This run uses the IHP SG13G2 PDK with a modified .lib file. The gates' delay, capacitance and power values were changed, so the results differ from those of the original IHP SG13G2. The other PDK files (.lef, .gds, wire RC) are unchanged.

--- src/rtl/sr_cmd_conditioner_if.sv ---
// Command bus between the push-button conditioner and its environment.
// The master side is the conditioner: it receives the raw button levels and
// drives the sr command, the conflict pulse and the busy flag.
// The slave side is the surrounding logic (buttons in, flip-flop command out).
interface sr_cmd_conditioner_if;
   logic       set_in;
   logic       clr_in;
   logic [1:0] sr;
   logic       conflict;
   logic       busy;

   modport master (
      input  set_in,
      input  clr_in,
      output sr,
      output conflict,
      output busy
   );

   modport slave (
      output set_in,
      output clr_in,
      input  sr,
      input  conflict,
      input  busy
   );
endinterface

--- src/rtl/sr_cmd_conditioner.sv ---
// sr_cmd_conditioner: front end for the srff flip-flop.
// Two raw push-button levels (set, clear) are synchronised, debounced and
// converted into one clean sr[1:0] command pulse per press
// (10 = set, 01 = clear, 00 = hold). The code 11 is never driven.
//
// Build option: define SR_CLEAR_PRIORITY_EN to make clear win when both
// buttons are accepted in the same cycle. Without it, a simultaneous press
// issues no command; the FSM only waits for both buttons to be released.
// In both builds such a cycle raises conflict for one cycle.
module sr_cmd_conditioner #(
   parameter int unsigned DB_CYCLES    = 4,
   parameter int unsigned PULSE_CYCLES = 1,
   parameter int unsigned CNT_W        = 8
) (
   input  logic                 clk,
   input  logic                 rst,
   sr_cmd_conditioner_if.master bus
);

   // Counter terminal values: the counters start at zero, so the last count
   // before acting is N-1.
   localparam logic [CNT_W-1:0] DB_LAST    = CNT_W'(DB_CYCLES - 1);
   localparam logic [CNT_W-1:0] PULSE_LAST = CNT_W'(PULSE_CYCLES - 1);

   typedef enum logic [1:0] {
      IDLE     = 2'd0,
      ISSUE    = 2'd1,
      WAIT_REL = 2'd2
   } state_t;

   // Bit 1 is the set channel, bit 0 the clear channel.
   logic [1:0] raw;
   logic [1:0] db_lvl;

   assign raw = {bus.set_in, bus.clr_in};

   genvar gi;
   generate
      for (gi = 0; gi < 2; gi++) begin : g_ch
         logic             s1;
         logic             s2;
         logic             db;
         logic [CNT_W-1:0] cnt;

         // Two-flop synchroniser for the asynchronous button level.
         always_ff @(posedge clk or posedge rst) begin
            if (rst) begin
               s1 <= 1'b0;
               s2 <= 1'b0;
            end else begin
               s1 <= raw[gi];
               s2 <= s1;
            end
         end

         // Debounce: accept a new level only after it has differed from the
         // accepted level for DB_CYCLES consecutive cycles; any return to the
         // accepted level restarts the count, so short bounces are dropped.
         always_ff @(posedge clk or posedge rst) begin
            if (rst) begin
               db  <= 1'b0;
               cnt <= '0;
            end else if (s2 == db) begin
               cnt <= '0;
            end else if (cnt == DB_LAST) begin
               db  <= s2;
               cnt <= '0;
            end else begin
               cnt <= cnt + CNT_W'(1);
            end
         end

         assign db_lvl[gi] = db;
      end
   endgenerate

   logic set_db;
   logic clr_db;

   assign set_db = db_lvl[1];
   assign clr_db = db_lvl[0];

   state_t           state;
   logic [1:0]       cmd_code;
   logic             conflict_pulse;
   logic             busy_flag;
   logic [CNT_W-1:0] pulse_cnt;

   // Command FSM with registered outputs: one pulse per press, then wait for
   // both buttons to be released before another command can be issued.
   // busy_flag is updated together with every state change so it always
   // equals (state != IDLE).
   always_ff @(posedge clk or posedge rst) begin
      if (rst) begin
         state          <= IDLE;
         cmd_code       <= 2'b00;
         conflict_pulse <= 1'b0;
         busy_flag      <= 1'b0;
         pulse_cnt      <= '0;
      end else begin
         conflict_pulse <= 1'b0;
         case (state)
            IDLE: begin
               pulse_cnt <= '0;
               if (set_db && clr_db) begin
                  conflict_pulse <= 1'b1;
                  busy_flag      <= 1'b1;
`ifdef SR_CLEAR_PRIORITY_EN
                  state          <= ISSUE;
                  cmd_code       <= 2'b01;
`else
                  state          <= WAIT_REL;
                  cmd_code       <= 2'b00;
`endif
               end else if (set_db) begin
                  state     <= ISSUE;
                  cmd_code  <= 2'b10;
                  busy_flag <= 1'b1;
               end else if (clr_db) begin
                  state     <= ISSUE;
                  cmd_code  <= 2'b01;
                  busy_flag <= 1'b1;
               end else begin
                  cmd_code  <= 2'b00;
                  busy_flag <= 1'b0;
               end
            end

            ISSUE: begin
               // Buttons accepted here are ignored; only the pulse timer runs.
               if (pulse_cnt == PULSE_LAST) begin
                  state     <= WAIT_REL;
                  cmd_code  <= 2'b00;
                  pulse_cnt <= '0;
               end else begin
                  pulse_cnt <= pulse_cnt + CNT_W'(1);
               end
            end

            WAIT_REL: begin
               cmd_code <= 2'b00;
               if (!set_db && !clr_db) begin
                  state     <= IDLE;
                  busy_flag <= 1'b0;
               end
            end

            default: begin
               state     <= IDLE;
               cmd_code  <= 2'b00;
               busy_flag <= 1'b0;
               pulse_cnt <= '0;
            end
         endcase
      end
   end

   assign bus.sr       = cmd_code;
   assign bus.conflict = conflict_pulse;
   assign bus.busy     = busy_flag;

endmodule

--- src/flat_wrapper.sv ---
// flat-port wrapper written by rule: the top's interface ports become plain ports
module sr_cmd_conditioner_flat 
#(
   parameter int unsigned DB_CYCLES    = 4,
   parameter int unsigned PULSE_CYCLES = 1,
   parameter int unsigned CNT_W        = 8
)
  (clk, rst, bus_set_in, bus_clr_in, bus_sr, bus_conflict, bus_busy);
  sr_cmd_conditioner_if bus_i ();
  input  logic clk;
  input  logic rst;
  input wire logic [$bits(bus_i.set_in)-1:0] bus_set_in;
  input wire logic [$bits(bus_i.clr_in)-1:0] bus_clr_in;
  output wire logic [$bits(bus_i.sr)-1:0] bus_sr;
  output wire logic [$bits(bus_i.conflict)-1:0] bus_conflict;
  output wire logic [$bits(bus_i.busy)-1:0] bus_busy;
  assign bus_i.set_in = bus_set_in;
  assign bus_i.clr_in = bus_clr_in;
  assign bus_sr = bus_i.sr;
  assign bus_conflict = bus_i.conflict;
  assign bus_busy = bus_i.busy;
  sr_cmd_conditioner #(.DB_CYCLES(DB_CYCLES), .PULSE_CYCLES(PULSE_CYCLES), .CNT_W(CNT_W)) u_core (.clk(clk), .rst(rst), .bus(bus_i));
endmodule
--- config.mk ---
export PLATFORM = ihp-sg13g2
export DESIGN_NAME = sr_cmd_conditioner_flat
export DESIGN_NICKNAME = d
export VERILOG_FILES = /design/src/rtl/sr_cmd_conditioner_if.sv /design/src/rtl/sr_cmd_conditioner.sv /design/src/flat_wrapper.sv
export SDC_FILE = /design/constraint.sdc
export NUM_CORES = 1
export LEC_CHECK = 0
export BUFFER_PORTS_ARGS = -buffer_cell sg13g2_buf_1
export CAP_MARGIN = 20
export CORE_AREA = 20 20 110 149
export CTS_CLUSTER_SIZE = 6
export DETAILED_ROUTE_END_ITERATION = 10
export DIE_AREA = 0 0 130 169
export LIB_FILES = /design/modified/sg13g2_stdcell_typ_1p20V_25C.lib
export PLACE_DENSITY = 0.44
export SETUP_SLACK_MARGIN = 0.1
export SLEW_MARGIN = 40
export SYNTH_ARGS = -nofsm -noshare
export SYNTH_HDL_FRONTEND = slang
export SYNTH_SLANG_ARGS = --single-unit
--- constraint.sdc ---
create_clock -name clk -period 1.6 [get_ports clk]
set_input_delay 0.32 -clock clk [delete_from_list [all_inputs] [get_ports clk]]
set_output_delay 0.32 -clock clk [all_outputs]
set_load 0.02 [all_outputs]
--- ihp-sg13g2_excerpts/config.mk ---
# Some lines of ihp-sg13g2/config.mk
# The design's config.mk overrides what is set with ?=.
export DONT_USE_CELLS += \
sg13g2_lgcp_1 \
sg13g2_sighold \
sg13g2_slgcp_1 \
sg13g2_dfrbp_2
export CORE_MARGIN ?= 17.5
export PLACE_DENSITY ?= 0.65
export MIN_ROUTING_LAYER    ?= Metal2
export MAX_ROUTING_LAYER    ?= Metal5
--- ihp-sg13g2_excerpts/tech.lef ---
# Some lines of ihp-sg13g2/lef/sg13g2_tech.lef
LAYER Metal2
  TYPE ROUTING ;
  DIRECTION VERTICAL ;
  PITCH 0.48 ;
  WIDTH 0.20 ;
END Metal2
LAYER Metal3
  TYPE ROUTING ;
  DIRECTION HORIZONTAL ;
  PITCH 0.42 ;
  WIDTH 0.20 ;
END Metal3
LAYER Metal4
  TYPE ROUTING ;
  DIRECTION VERTICAL ;
  PITCH 0.48 ;
  WIDTH 0.20 ;
END Metal4
LAYER Metal5
  TYPE ROUTING ;
  DIRECTION HORIZONTAL ;
  PITCH 0.42 ;
  WIDTH 0.20 ;
END Metal5
# Some lines of ihp-sg13g2/lef/sg13g2_stdcell.lef
SITE CoreSite
  CLASS CORE ;
  SIZE 0.48 BY 3.78 ;
END CoreSite
--- ihp-sg13g2_excerpts/setRC.tcl ---
# Some lines of ihp-sg13g2/setRC.tcl
# Resistance in kohm and capacitance in pF, per um of wire. Final timing uses extracted values instead.
set_layer_rc -layer Metal2 -resistance 2.53519E-03 -capacitance 1.69121E-04
set_layer_rc -layer Metal3 -resistance 1.54329E-03 -capacitance 1.82832E-04
set_layer_rc -layer Metal4 -resistance 6.31424E-04 -capacitance 1.66454E-04
set_layer_rc -layer Metal5 -resistance 6.84051E-04 -capacitance 8.57431E-05
set_wire_rc -signal -resistance 2.07259E-03 -capacitance 1.73072E-04
set_wire_rc -clock -resistance 2.48603E-03 -capacitance 1.44812E-04
--- ihp-sg13g2_excerpts/modified/cells.lib ---
/* modified .lib (not the original values) */
/* An excerpt, not the whole library; the values are the modified ones that the flow read. Cells:
   for some kinds of gate, the type with the most instances after synthesis of run 1. Some cells of
   the worst setup path after layout of run 1 are included. Delay tables are given for some arcs of
   that path, cut to the rows and columns near its slews and loads. Further tables are examples,
   with their first few index points only. Other cells, attributes and tables are omitted. */
/* /design/modified/sg13g2_stdcell_typ_1p20V_25C.lib (modified) */
library (sg13g2_stdcell_typ_1p20V_25C) {
  delay_model : table_lookup;
  capacitive_load_unit (1,pf);
  leakage_power_unit : "1pW";
  time_unit : "1ns";
  voltage_unit : "1V";
  nom_voltage : 1.2;
  power_lut_template (POWER_7x7ds1) {
    variable_1 : input_transition_time;
    variable_2 : total_output_net_capacitance;
  }
  lu_table_template (TIMING_DELAY_7x7ds1) {
    variable_1 : input_net_transition;
    variable_2 : total_output_net_capacitance;
  }
  power_lut_template (passive_POWER_7x1ds1) {
    variable_1 : input_transition_time;
  }
  cell (sg13g2_a21o_1) {
    area : 12.7008;
    cell_leakage_power : 169.377;
    pin (X) {
      direction : "output";
      function : "((A1*A2)+B1)";
      max_capacitance : 0.3;
      timing () {
        related_pin : "A1";
        timing_sense : positive_unate;
        timing_type : combinational;
        cell_rise (TIMING_DELAY_7x7ds1) {
          index_1 ("0.0186, 0.0966");
          index_2 ("0.001, 0.0234");
          values ( \
            "0.0476535, 0.0893614", \
            "0.0688194, 0.110601" \
          );
        }
      }
      internal_power () {
        related_pin : "B1";
        rise_power (POWER_7x7ds1) {
          index_1 ("0.0186, 0.0966, 0.174");
          index_2 ("0.001, 0.0234, 0.039");
          values ( \
            "0.00669391, 0.00713961, 0.00714115", \
            "0.00631258, 0.00669085, 0.00683446", \
            "0.00632017, 0.00657208, 0.0065887" \
          );
        }
      }
    }
    pin (A1) {
      direction : "input";
      capacitance : 0.00274476;
    }
    pin (A2) {
      direction : "input";
      capacitance : 0.00283541;
    }
    pin (B1) {
      direction : "input";
      capacitance : 0.00265795;
    }
  }
  cell (sg13g2_and3_1) {
    area : 12.7008;
    cell_leakage_power : 153.995;
    pin (X) {
      direction : "output";
      function : "(A*B*C)";
      max_capacitance : 0.3;
    }
    pin (A) {
      direction : "input";
      capacitance : 0.00266251;
    }
    pin (B) {
      direction : "input";
      capacitance : 0.00264013;
    }
    pin (C) {
      direction : "input";
      capacitance : 0.0026486;
    }
  }
  cell (sg13g2_and4_1) {
    area : 14.5152;
    pin (X) {
      direction : "output";
      function : "(A*B*C*D)";
      max_capacitance : 0.3;
      timing () {
        related_pin : "B";
        timing_sense : positive_unate;
        timing_type : combinational;
        cell_rise (TIMING_DELAY_7x7ds1) {
          index_1 ("0.0186, 0.0966, 0.174");
          index_2 ("0.0234, 0.039");
          values ( \
            "0.202365, 0.245532", \
            "0.230923, 0.274544", \
            "0.254899, 0.298697" \
          );
        }
      }
    }
    pin (A) {
      direction : "input";
      capacitance : 0.00248826;
    }
    pin (B) {
      direction : "input";
      capacitance : 0.00262058;
    }
    pin (C) {
      direction : "input";
      capacitance : 0.00261575;
    }
    pin (D) {
      direction : "input";
      capacitance : 0.00262411;
    }
  }
  cell (sg13g2_buf_8) {
    area : 23.5872;
    cell_leakage_power : 637.275;
    pin (X) {
      direction : "output";
      function : "A";
      max_capacitance : 2.4;
      timing () {
        related_pin : "A";
        timing_sense : positive_unate;
        timing_type : combinational;
        cell_rise (TIMING_DELAY_7x7ds1) {
          index_1 ("0.0186, 0.0966, 0.174");
          index_2 ("0.001, 0.1872, 0.312");
          values ( \
            "0.045255, 0.104256, 0.139788", \
            "0.0758796, 0.135833, 0.171245", \
            "0.0958036, 0.157347, 0.192683" \
          );
        }
      }
    }
    pin (A) {
      direction : "input";
      capacitance : 0.00822315;
    }
  }
  cell (sg13g2_dfrbpq_1) {
    area : 48.9888;
    cell_leakage_power : 551.357;
    pin (Q) {
      direction : "output";
      function : "IQ";
      max_capacitance : 0.3;
      timing () {
        related_pin : "CLK";
        timing_sense : non_unate;
        timing_type : rising_edge;
        cell_rise (TIMING_DELAY_7x7ds1) {
          index_1 ("0.0186, 0.0966");
          index_2 ("0.0234, 0.039");
          values ( \
            "0.201616, 0.241034", \
            "0.236329, 0.275852" \
          );
        }
      }
    }
    pin (CLK) {
      direction : "input";
      capacitance : 0.00326822;
      internal_power () {
        rise_power (passive_POWER_7x1ds1) {
          index_1 ("0.0186, 0.0966, 0.174");
          values ( \
            "0.0198842, 0.0191889, 0.0192364" \
          );
        }
      }
    }
    pin (D) {
      direction : "input";
      capacitance : 0.00167515;
    }
    pin (RESET_B) {
      direction : "input";
      capacitance : 0.00600226;
    }
    ff (IQ,IQN) {
      clear : "RESET_B'";
      clocked_on : "CLK";
      next_state : "D";
    }
  }
  cell (sg13g2_inv_1) {
    area : 5.4432;
    cell_leakage_power : 40.9521;
    pin (Y) {
      direction : "output";
      function : "!(A)";
      max_capacitance : 0.3;
      timing () {
        related_pin : "A";
        timing_sense : negative_unate;
        timing_type : combinational;
        cell_rise (TIMING_DELAY_7x7ds1) {
          index_1 ("0.0186, 0.0966");
          index_2 ("0.001, 0.0234");
          values ( \
            "0.0121332, 0.0500892", \
            "0.0235017, 0.0751536" \
          );
        }
      }
    }
    pin (A) {
      direction : "input";
      capacitance : 0.00298215;
    }
  }
  cell (sg13g2_mux2_1) {
    area : 18.144;
    cell_leakage_power : 219.242;
    pin (X) {
      direction : "output";
      function : "(!S*A0)+(S*A1)";
      max_capacitance : 0.3;
      timing () {
        related_pin : "A0";
        timing_sense : positive_unate;
        timing_type : combinational;
        cell_rise (TIMING_DELAY_7x7ds1) {
          index_1 ("0.0186, 0.0966");
          index_2 ("0.001, 0.0234, 0.039");
          values ( \
            "0.0552114, 0.104564, 0.135585", \
            "0.0800298, 0.129615, 0.160704" \
          );
        }
      }
    }
    pin (A0) {
      direction : "input";
      capacitance : 0.00339227;
    }
    pin (A1) {
      direction : "input";
      capacitance : 0.00351922;
    }
    pin (S) {
      direction : "input";
      capacitance : 0.00616138;
    }
  }
  cell (sg13g2_nand2_1) {
    area : 7.2576;
    cell_leakage_power : 61.7467;
    pin (Y) {
      direction : "output";
      function : "!(A*B)";
      max_capacitance : 0.3;
      internal_power () {
        related_pin : "B";
        rise_power (POWER_7x7ds1) {
          index_1 ("0.0186, 0.0966");
          index_2 ("0.001, 0.0234");
          values ( \
            "0.00278132, 0.00299168", \
            "0.0025638, 0.00279759" \
          );
        }
      }
    }
    pin (A) {
      direction : "input";
      capacitance : 0.00380943;
    }
    pin (B) {
      direction : "input";
      capacitance : 0.00393112;
    }
  }
  cell (sg13g2_nand2b_1) {
    area : 9.072;
    pin (Y) {
      direction : "output";
      function : "!(!A_N*B)";
      max_capacitance : 0.3;
      timing () {
        related_pin : "B";
        timing_sense : negative_unate;
        timing_type : combinational;
        cell_rise (TIMING_DELAY_7x7ds1) {
          index_1 ("0.0186, 0.0966, 0.174");
          index_2 ("0.001, 0.0234");
          values ( \
            "0.0190944, 0.0660557", \
            "0.0382076, 0.0976944", \
            "0.0483064, 0.12299" \
          );
        }
      }
    }
    pin (A_N) {
      direction : "input";
      capacitance : 0.00295968;
    }
    pin (B) {
      direction : "input";
      capacitance : 0.00399349;
    }
  }
  cell (sg13g2_nand4_1) {
    area : 10.8864;
    pin (Y) {
      direction : "output";
      function : "!(A*B*C*D)";
      max_capacitance : 0.3;
      timing () {
        related_pin : "C";
        timing_sense : negative_unate;
        timing_type : combinational;
        cell_fall (TIMING_DELAY_7x7ds1) {
          index_1 ("0.0966, 0.174");
          index_2 ("0.001, 0.0234");
          values ( \
            "0.0765332, 0.209584", \
            "0.089617, 0.228614" \
          );
        }
      }
    }
    pin (A) {
      direction : "input";
      capacitance : 0.00378976;
    }
    pin (B) {
      direction : "input";
      capacitance : 0.00397365;
    }
    pin (C) {
      direction : "input";
      capacitance : 0.00399837;
    }
    pin (D) {
      direction : "input";
      capacitance : 0.00395913;
    }
  }
  cell (sg13g2_nor2_1) {
    area : 7.2576;
    cell_leakage_power : 106.142;
    pin (Y) {
      direction : "output";
      function : "!(A+B)";
      max_capacitance : 0.3;
      timing () {
        related_pin : "A";
        timing_sense : negative_unate;
        timing_type : combinational;
        cell_rise (TIMING_DELAY_7x7ds1) {
          index_1 ("0.0186, 0.0966");
          index_2 ("0.001, 0.0234, 0.039");
          values ( \
            "0.0281051, 0.115854, 0.176006", \
            "0.0439591, 0.136707, 0.197061" \
          );
        }
      }
    }
    pin (A) {
      direction : "input";
      capacitance : 0.0026758;
    }
    pin (B) {
      direction : "input";
      capacitance : 0.00256877;
    }
  }
  cell (sg13g2_o21ai_1) {
    area : 9.072;
    cell_leakage_power : 149.435;
    pin (Y) {
      direction : "output";
      function : "!((A1+A2)*B1)";
      max_capacitance : 0.3;
      timing () {
        related_pin : "A1";
        timing_sense : negative_unate;
        timing_type : combinational;
        cell_rise (TIMING_DELAY_7x7ds1) {
          index_1 ("0.0186, 0.0966");
          index_2 ("0.001, 0.0234");
          values ( \
            "0.0374312, 0.125231", \
            "0.053395, 0.143378" \
          );
        }
      }
    }
    pin (A1) {
      direction : "input";
      capacitance : 0.00337155;
    }
    pin (A2) {
      direction : "input";
      capacitance : 0.0033406;
    }
    pin (B1) {
      direction : "input";
      capacitance : 0.00320963;
    }
  }
  cell (sg13g2_or4_1) {
    area : 14.5152;
    cell_leakage_power : 114.18;
    pin (X) {
      direction : "output";
      function : "(A+B+C+D)";
      max_capacitance : 0.3;
      timing () {
        related_pin : "A";
        timing_sense : positive_unate;
        timing_type : combinational;
        cell_rise (TIMING_DELAY_7x7ds1) {
          index_1 ("0.0186, 0.0966");
          index_2 ("0.001, 0.0234, 0.039");
          values ( \
            "0.0412055, 0.0836865, 0.110639", \
            "0.0674843, 0.109872, 0.136834" \
          );
        }
      }
    }
    pin (A) {
      direction : "input";
      capacitance : 0.00315718;
    }
    pin (B) {
      direction : "input";
      capacitance : 0.00304652;
    }
    pin (C) {
      direction : "input";
      capacitance : 0.00300656;
    }
    pin (D) {
      direction : "input";
      capacitance : 0.00290639;
    }
  }
  cell (sg13g2_xor2_1) {
    area : 14.5152;
    cell_leakage_power : 225.477;
    pin (X) {
      direction : "output";
      function : "(A^B)";
      max_capacitance : 0.3;
      timing () {
        related_pin : "A";
        timing_sense : non_unate;
        timing_type : combinational;
        cell_rise (TIMING_DELAY_7x7ds1) {
          index_1 ("0.0186, 0.0966, 0.174");
          index_2 ("0.001, 0.0234");
          values ( \
            "0.0411083, 0.133467", \
            "0.0611377, 0.156637", \
            "0.073395, 0.176141" \
          );
        }
      }
    }
    pin (A) {
      direction : "input";
      capacitance : 0.0052282;
    }
    pin (B) {
      direction : "input";
      capacitance : 0.00467341;
    }
  }
}
Results with the modified .lib:
Cells and area after synthesis of run 1, for the excerpt's cell types
cells by type
  cell              count  area of all instances (um^2)
  dfrbpq_1          36     1,763.6
  nand2_1           14     101.6
  nand2b_1          12     108.9
  nor2_1            11     79.8
  inv_1             11     59.9
  nand4_1           9      98.0
  a21o_1            8      101.6
  xor2_1            7      101.6
  o21ai_1           6      54.4
  and3_1            5      63.5
  buf_8             3      70.8
  mux2_1            3      54.4
  and4_1            3      43.5
  or4_1             2      29.0
  other types (13)  51     589.7
  total             181    3,320.4

Slew, load and delay along the final worst setup path of run 1
With extracted wires. A load is pins plus wire; the timer also models wire resistance, so a delay can differ from the table's value at that load.

launch
  path kind = register to register
  clock arrival at the launching flip-flop = 0.1763 ns

arcs
  cell      timing arc  edges       wire delay to the input (ns)  slew at the input (ns)  fanout  output load (pF)  arc delay (ns)  arrival at the output (ns)
  dfrbpq_1  CLK->Q      rise->rise  0.0000                        0.0343                  6       0.0318            0.2294          0.4057
  and4_1    B->X        rise->rise  0.0008                        0.1224                  7       0.0388            0.2816          0.6880
  nand4_1   C->Y        rise->fall  0.0005                        0.1649                  1       0.0078            0.1299          0.8184
  nand2b_1  B->Y        fall->rise  0.0001                        0.0935                  1       0.0062            0.0512          0.8697

at the end point
  arrival time = 0.8698 ns
  data required time = 1.6722 ns
  setup slack = 0.8024 ns

Results with the modified .lib:
==> results of run 1 <==
## stage by stage
stage               utilization (%)  setup WS, ns  total power, mW  cell area [um2]
finish                         31.3         0.802             3.86             3500
global route                   31.3         0.754             3.98             3500
global placement               29.6         0.710             3.20             3310
floorplan                         -         0.671             3.10             3320
detailed placement             29.6         0.690             3.21             3310
CTS                            31.3         0.799             3.88             3500
## flip-flops by register name, summed over array words and instances (netlist names)
register / count
u_core.clr_db: 1
u_core.g_ch.s2: 2
u_core.bus.conflict: 1
u_core.pulse_cnt: 8
u_core.state: 2
u_core.g_ch.db: 1
u_core.g_ch.s1: 2
u_core.bus.sr: 2
u_core.bus.busy: 1
u_core.g_ch.cnt: 16
## critical path, cell delays in order (launching register included)
cell      delay [ns]
dfrbpq_1        0.23
and4_1          0.28
nand4_1         0.13
nand2b_1        0.05
## cell families (layout without fill, tap and decap cells)
family	Yosys count	count (layout)
buffers and inverters	19	40
flip-flops	36	36
XOR/XNOR	13	13
multiplexers	3	3
AND/OR/NAND/NOR	85	85
AO/OA/AOI/OAI	25	25
## routing by layer
layer | share of wire (%) | vias up
Metal5 | 0 | -
Metal4 | 2.1 | 0
Metal3 | 41 | 25
Metal2 | 57 | 601
Metal1 | - | 707
## final timing paths
path                                               to  depth (start not counted)                  start  slack, ns
worst max-delay path            u_core.g_ch[0].cnt[7]                          3  u_core.g_ch[0].cnt[0]       0.80
worst min-delay path                u_core.g_ch[0].s2                          0      u_core.g_ch[0].s1       0.18
worst max register to register  u_core.g_ch[0].cnt[7]                          3  u_core.g_ch[0].cnt[0]       0.80
worst min register to register      u_core.g_ch[0].s2                          0      u_core.g_ch[0].s1       0.18
max in group asynchronous       u_core.g_ch[0].cnt[3]                          4                    rst       0.89
min in group asynchronous           u_core.g_ch[1].s1                          2                    rst       0.34
## power by group through the flow
stage               registers [mW]  clock network, mW  logic, mW
detailed placement            2.66                  0      0.543
CTS                           2.64              0.695      0.545
global route                  2.65              0.738      0.590
floorplan                     2.64                  0      0.465
finish                        2.64              0.683      0.538
global placement              2.66                  0      0.540
## cells in the mapped netlist
master,instances
dfrbpq_1,36
nand2_1,14
nand2b_1,12
inv_1,11
nor2_1,11
nand4_1,9
a21o_1,8
nand3_1,7
xor2_1,7
a221oi_1,6
nand3b_1,6
o21ai_1,6
xnor2_1,6
a21oi_1,5
and2_1,5
and3_1,5
and4_1,3
buf_1,3
buf_8,3
mux2_1,3
nor3_1,3
nor4_1,3
buf_4,2
nor2b_1,2
nor4_2,2
or4_1,2
nor2b_2,1
## layout make-up
class                   count  area share, %
inverters                  11           1.71
flip-flops and latches     36           50.3
multi-input cells         126           39.3
clock buffers              13           5.39
repair buffers             16           3.31
==> impl_metrics.tcl, run 1 <==
set metrics [dict create \
    cts_tree "built" \
    synthToLayoutAreaGrowth_pct 5.52 \
    synth-xor-area-share_pct 5.68 \
    p_int_mw 3.27 \
    synthesis.nets 185 \
    grt_max_degree 9 \
    pwr-share-clk_pct 17.7 \
    die_h_um 169 \
    fp.coreArea_mm2 0.0112 \
    clock_skew_ns 0.00495 \
    drc 0 \
    cts.sinks 36 \
    clkLatencyLatePin_ns 0.18 \
    cts.path.max_buffers 2 \
    final-seq-area_mm2 0.00176 \
    wl_metal4_um 107 \
    final_cell_mix "36 x dfrbpq_1, 16 x buf_1, 14 x nand2_1" \
    dp_hpwl_um 3720 \
    synth_area_leader_cell "dfrbpq_1" \
    max_freq_ghz 1.25 \
    synth_seq_cells 36 \
    initial_core_util_pct 29.7 \
    synth_comb_area_leader "simple AND/OR/NAND/NOR gates" \
    wirelength_um 5170 \
    whs_ns 0.176 \
    crit_type "reg -> reg" \
    fin_cells 202 \
    cts_setup_buffers 0 \
    synth.avg_cell_area_um2 18.3 \
    cts-root-buf "buf_4" \
    rows 33 \
    drive_gt1_share_pct 7.92 \
    track_usage_pct 3.52 \
    finalHoldViolations 0 \
    crit_required_ns 1.67 \
    synth-seq-area-share_pct 53.1 \
    synth_top_area_share_pct 53.1 \
    seqPwrFrac_pct 68.4 \
    grt-ovfl-total 0 \
    slew_headroom_pct 88.8 \
    fp.dieW_um 130 \
    grt_use_metal4_pct 0 \
    io_pins 8 \
    synth.area.mux_share_pct 1.64 \
    ctsResizeCount 0 \
    clk_pin_slew_ns 0.04 \
    holdCritPathClass "reg -> reg" \
    grt_pass1_wl_um 8400 \
    ant_nets 0 \
    drt_iter0_markers 119 \
    wl_per_cell_um 25.6 \
    status "completed" \
    synthTopCellsByArea "dfrbpq_1 53%, nand2b_1 3.3%, nand2_1 3.1%, xor2_1 3.1%, a21o_1 3.1%" \
    yosysUniqueCellTypes 27 \
    antenna_found_initial 0 \
    yosys.area_share.simple_pct 25.4 \
    netlist_area_mm2 0.00332 \
    path_max_fanout 7 \
    top_usage_layer "Metal2" \
    synth_warnings 1 \
    nWellTaps 0 \
    drt-metal2-wl_um 2940 \
    nFillCells 749 \
    fin_crit_ns 0.798 \
    power.density_mw_per_mm2 1100 \
    cp-start-kind "flop" \
    end_kind "flop" \
    place_congestion 0.476 \
    h-tree-depth 3 \
    num_vias 1333 \
    firstDrtPassIters 4 \
    p_sw_share_pct 15.4 \
    fin_nets 204 \
    arrival_ns 0.87 \
    drv_fanout 0 \
    final_common_cell "dfrbpq_1" \
    gr-usage-metal2_pct 9.93 \
    setup_viol 0 \
    grt_pass1_vias 1362 \
    io_buffer_count 7 \
    dieArea_mm2 0.0220 \
    placed_cells 189 \
    synth-compound-area-share_pct 8.69 \
    slew_viol_final 0 \
    via_per_inst 6.60 \
    antenna_cells 0 \
    grt_setup_unrepaired "no" \
    peakVddDrop_mv 7.84 \
    finalSetupTns_ns 0 \
    synthCells 181 \
    p_sw_mw 0.597 \
    metal3_usage_pct 4.87 \
    numCtsBuffers 9 \
    cap_violations 0 \
    p_leak_nw 623 \
    routed-wl-metal3_um 2120 \
    tightest_slew_ns 0.280 \
    multi_input_area_mm2 0.00138 \
    fin_crit_sh_pct 49.8 \
    comb_power_share_pct 13.9 \
    cts.hold.buffers_added 0 \
]
(Power assumes the default switching activity.)
==> inputs of run 2 (changes only) <==
==> constraint.sdc (replaced) <==
create_clock -name clk -period 0.8 [get_ports clk]
set_input_delay 0.16 -clock clk [delete_from_list [all_inputs] [get_ports clk]]
set_output_delay 0.16 -clock clk [all_outputs]
set_load 0.02 [all_outputs]
Results with the modified .lib:
==> impl_metrics.tcl, run 2 (synthesized netlist as in run 1, its figures left out) <==
set metrics [dict create \
    grt-ovfl-total 0 \
    critPathCapture "u_core.g_ch[1].cnt[5]" \
    crit_family "simple AND/OR/NAND/NOR gates" \
    drive_gt1_share_pct 15.2 \
    holdCritPathClass "in -> reg" \
    path_cells "and4_2, nand4_1, nand2b_1" \
    largest_reg_flops 16 \
    crit_type "reg -> reg" \
    wl_metal4_um 102 \
    grt_max_degree 9 \
    peakVddDrop_mv 22.3 \
    dp_hpwl_um 3610 \
    status "completed" \
    drt-metal2-wl_um 2870 \
    ant_nets 0 \
    drc 0 \
    final-seq-area_mm2 0.00178 \
    cap_violations 0 \
    synthToLayoutAreaGrowth_pct 11.5 \
    worst-r2r-cell-count 3 \
    top_regs "u_core.g_ch.cnt (16), u_core.pulse_cnt (8)" \
    wl_per_cell_um 23.1 \
    path_max_fanout 7 \
    preCtsSetupSlack_ns 0.0515 \
    numCtsBuffers 9 \
    final_cell_mix "34 x buf_1, 27 x dfrbpq_1, 14 x nand2_1" \
    max_freq_ghz 1.43 \
    wirelength_um 5170 \
    cp_num_buf_inv 0 \
    drv_fanout 0 \
    num_vias 1401 \
    routed-wl-metal3_um 2200 \
    regMostFlops "u_core.g_ch.cnt" \
    worst_slack_ns 0.0997 \
    track_usage_pct 3.48 \
    rows 33 \
    io_pins 8 \
    tightest_slew_ns 0.178 \
    slew_viol_final 0 \
    end_kind "flop" \
    cts.sinks 36 \
    grt_pass1_vias 1369 \
    r2r_end "u_core.g_ch[1].cnt[5]" \
    antenna_cells 0 \
    crit_path_max_incr_delay_ns 0.24 \
    fin_crit_sh_pct 87.5 \
    nWellTaps 0 \
    via_per_inst 6.25 \
    final_common_cell "buf_1" \
    grt_setup_unrepaired "yes" \
    setup_viol 0 \
    h-tree-depth 3 \
    cts-root-buf "buf_4" \
    clk_pin_slew_ns 0.03 \
    nFillCells 744 \
    worst_path_max_delay_cell "and4_2" \
    r2r-start "u_core.g_ch[1].cnt[3]" \
    die_h_um 169 \
    io_buffer_count 7 \
    grt_pass1_wl_um 8420 \
    initial_core_util_pct 29.7 \
    fp.dieW_um 130 \
    cp-start-kind "flop" \
    finalHoldViolations 0 \
    finalSetupTns_ns 0 \
    multi_input_area_mm2 0.00139 \
    crit_required_ns 0.87 \
    antenna_found_initial 0 \
    clock_skew_ns 0.00487 \
    power.density_mw_per_mm2 2130 \
    startpoint "u_core.g_ch[1].cnt[3]" \
    slew_headroom_pct 92.9 \
    arrival_ns 0.77 \
    p_leak_nw 608 \
    fp.coreArea_mm2 0.0112 \
    cts.path.max_buffers 2 \
    place_congestion 0.474 \
    drt_iter0_markers 46 \
    fin_nets 226 \
    ff2ff_setup_slack_ns 0.1 \
    clkLatencyLatePin_ns 0.18 \
    fin_crit_ns 0.700 \
    fin_util_pct 33.1 \
    firstDrtPassIters 4 \
    dieArea_mm2 0.0220 \
    cp.depth 3 \
    cts_tree "built" \
]
## run 2: changes by cell type in the layout (fill, tap and decap cells not counted)
| cell | before | now |
|---|---|---|
| and4_1 | 3 | 0 |
| and4_2 | 0 | 3 |
| buf_1 | 16 | 34 |
| buf_2 | 0 | 4 |
| dfrbpq_1 | 36 | 27 |
| dfrbpq_2 | 0 | 9 |
| inv_1 | 11 | 10 |
| inv_2 | 0 | 1 |
| nor3_1 | 3 | 2 |
| nor3_2 | 0 | 1 |
## run 2: stage by stage
step | cell area, um2 | power (mW) | std cells | hold slack (ns)
2_1_floorplan | 3320 | 6.21 | 181 | 0.167
3_3_place_gp | 3360 | 6.41 | 195 | 0.170
3_5_place_dp | 3360 | 6.42 | 195 | 0.168
4_1_cts | 3580 | 7.81 | 210 | 0.0455
5_1_grt | 3700 | 8.15 | 224 | 0.0334
6_report | 3700 | 7.88 | 224 | 0.0546
## run 2: layout make-up
type,instances,share of cell area (%)
Inverter,11,1.67
Timing Repair Buffer,38,7.65
Multi-Input combinational cell,126,37.5
Sequential cell,36,48.1
Clock buffer,13,5.10
## run 2: routing by layer
metal / up-vias / global-route usage [%] / share of wire, %
Metal1: 747 / - / -
Metal5: - / 0 / 0
Metal2: 626 / 9.28 / 55
Metal4: 0 / 0 / 2.0
Metal3: 28 / 5.23 / 43
## run 2: how the worst min path moves through the flow
| stage | start | slack (ns) | to | depth (start not counted) |
|---|---|---|---|---|
| 6_report | bus_set_in | 0.05 | u_core.g_ch[1].s1 | 1 |
| 4_1_cts | bus_clr_in | 0.05 | u_core.g_ch[0].s1 | 1 |
| 3_3_place_gp | u_core.g_ch[0].s1 | 0.17 | u_core.g_ch[0].s2 | 0 |
| 2_1_floorplan | u_core.g_ch[0].s1 | 0.17 | u_core.g_ch[0].s2 | 0 |
| 3_5_place_dp | u_core.g_ch[0].s1 | 0.17 | u_core.g_ch[0].s2 | 0 |
| 5_1_grt | bus_set_in | 0.03 | u_core.g_ch[1].s1 | 1 |
## run 2: power breakdown
part	total [mW]	internal, mW	switching (mW)
Clock	1.35	0.895	0.457
Sequential	5.30	5.12	0.182
Combinational	1.23	0.676	0.554
Total	7.88	6.69	1.19
## run 2: timing repair
action,in CTS,in global routing
pin swaps,3,7
setup endpoints to repair,9,18
resized for setup,9,6
hold buffers,0,0
setup buffers,2,14
## run 2: worst reg2reg max path, delay by kind of cell (launching register included)
| family | cells | stage delay (ns) |
|---|---|---|
| flops | 1 | 0.18 |
| simple gates | 3 | 0.42 |
==> inputs of run 3 (changes only) <==
--- a/config.mk
+++ b/config.mk
@@ -7,13 +7,14 @@
 export LEC_CHECK = 0
 export BUFFER_PORTS_ARGS = -buffer_cell sg13g2_buf_1
 export CAP_MARGIN = 20
-export CORE_AREA = 20 20 110 149
+export CORE_AREA = 20 20 94 126
 export CTS_CLUSTER_SIZE = 6
 export DETAILED_ROUTE_END_ITERATION = 10
-export DIE_AREA = 0 0 130 169
+export DIE_AREA = 0 0 114 146
 export LIB_FILES = /design/modified/sg13g2_stdcell_typ_1p20V_25C.lib
-export PLACE_DENSITY = 0.44
+export PLACE_DENSITY = 0.61
 export SETUP_SLACK_MARGIN = 0.1
+export SKIP_LAST_GASP = 1
 export SLEW_MARGIN = 40
 export SYNTH_ARGS = -nofsm -noshare
 export SYNTH_HDL_FRONTEND = slang
==> constraint.sdc (replaced) <==
create_clock -name clk -period 0.85 [get_ports clk]
set_input_delay 0.17 -clock clk [delete_from_list [all_inputs] [get_ports clk]]
set_output_delay 0.17 -clock clk [all_outputs]
set_load 0.02 [all_outputs]
Results with the modified .lib:
==> impl_metrics.tcl, run 3 (synthesized netlist as in run 1, its figures left out) <==
set metrics [dict create \
    status "completed" \
    grt_pass1_vias 1326 \
    top_regs "u_core.g_ch.cnt (16), u_core.pulse_cnt (8)" \
    fin_crit_sh_pct 84.3 \
    numCtsBuffers 9 \
    fin_cells 202 \
    cp-start-kind "flop" \
    holdCritPathClass "in -> reg" \
    crit_type "reg -> reg" \
    power.density_mw_per_mm2 2050 \
    h-tree-depth 3 \
    clk_pin_slew_ns 0.03 \
    clock_skew_ns 0.00357 \
    top_layer "Metal4" \
    cts.path.max_buffers 2 \
    antenna_found_initial 0 \
    grt_max_degree 9 \
    wl_per_cell_um 23.7 \
    crit_required_ns 0.92 \
    track_usage_pct 4.41 \
    fp.coreArea_mm2 0.00750 \
    cts_tree "built" \
    place_congestion 0.489 \
    io_pins 8 \
    tightest_slew_ns 0.207 \
    path_max_fanout 7 \
    max_freq_ghz 1.40 \
    cts.sinks 36 \
    cap_violations 0 \
    grt_pass1_wl_um 7830 \
    initial_core_util_pct 44.3 \
    whs_ns 0.0644 \
    end_kind "flop" \
    cts-root-buf "buf_4" \
    slew_viol_final 0 \
    slew_headroom_pct 91.8 \
    clkLatencyLatePin_ns 0.17 \
    final_common_cell "dfrbpq_1" \
    routed-wl-metal3_um 1800 \
    ant_nets 0 \
    wl_metal4_um 168 \
    nWellTaps 0 \
    die_h_um 146 \
    peakVddDrop_mv 17.9 \
    drive_gt1_share_pct 13.9 \
    finalHoldViolations 0 \
    fp.dieW_um 114 \
    fin_nets 204 \
    drc 0 \
    rows 27 \
    dp_hpwl_um 3520 \
    placed_cells 188 \
    antenna_cells 0 \
    largest_reg_flops 16 \
    cts.hold.buffers_added 0 \
    grt-ovfl-total 0 \
    drt-metal2-wl_um 2820 \
    regMostFlops "u_core.g_ch.cnt" \
    fin_util_pct 47.1 \
    via_per_inst 6.69 \
    grt_setup_unrepaired "no" \
    finalSetupTns_ns 0 \
    setup_viol 0 \
    firstDrtPassIters 4 \
    fin_crit_ns 0.717 \
    p_leak_nw 327 \
    synthToLayoutAreaGrowth_pct 6.23 \
    drt_iter0_markers 76 \
    dieArea_mm2 0.0166 \
    wirelength_um 4790 \
    arrival_ns 0.79 \
    drv_fanout 0 \
    final_cell_mix "31 x dfrbpq_1, 14 x nand2_1, 14 x buf_1" \
    io_buffer_count 7 \
    num_vias 1351 \
]
[run 3: worst paths after layout]
check                                 startpoint                     to  slack [ns]  cells after the start
hold reg to reg                u_core.g_ch[1].s1      u_core.g_ch[1].s2        0.18                      0
setup / recovery           u_core.g_ch[0].cnt[1]  u_core.g_ch[0].cnt[6]        0.13                      3
max in group asynchronous                    rst  u_core.g_ch[0].cnt[3]        0.40                      3
hold / removal                        bus_set_in      u_core.g_ch[1].s1        0.06                      1
setup reg to reg           u_core.g_ch[0].cnt[1]  u_core.g_ch[0].cnt[6]        0.13                      3
min in group asynchronous                    rst  u_core.g_ch[1].cnt[0]        0.19                      2
[run 3: through the flow]
stage | total power, mW | cell area (um2) | setup slack (ns)
3_5_place_dp | 6.00 | 3310 | 0.0885
6_report | 7.24 | 3530 | 0.133
5_1_grt | 7.44 | 3530 | 0.103
2_1_floorplan | 5.84 | 3320 | 0.185
4_1_cts | 7.26 | 3510 | 0.110
3_3_place_gp | 5.98 | 3310 | 0.132
[run 3: cell type report]
cell class,instances,area (um2)
repair buffers,16,120
clock buffers,13,189
multi-input cells,126,1380
flip-flops and latches,36,1770
inverters,11,61.7
fillers,446,3970
[run 3: metal layers]
| metal | vias to the layer above | GRT usage, % |
|---|---|---|
| Metal4 | 0 | 0 |
| Metal3 | 31 | 5.92 |
| Metal1 | 705 | - |
| Metal2 | 615 | 12.4 |
| Metal5 | - | 0 |
[run 3: timing repair]
item | in CTS | in global routing
pin swaps | 0 | 4
gates resized for setup | 2 | 7
setup buffers | 0 | 1
setup endpoints to repair | 4 | 8
endpoints found under the hold margin | 0 | 0
[run 3: worst max-delay path, cell delays in order (launching register included)]
cell and delay [ns]:
dfrbpq_1 0.21, and4_2 0.25, nand4_1 0.11, nand2b_1 0.04
[run 3: power breakdown]
group	switching (mW)	internal (mW)	total [mW]
Combinational	0.460	0.540	1.00
Sequential	0.194	4.79	4.98
Clock	0.418	0.842	1.26
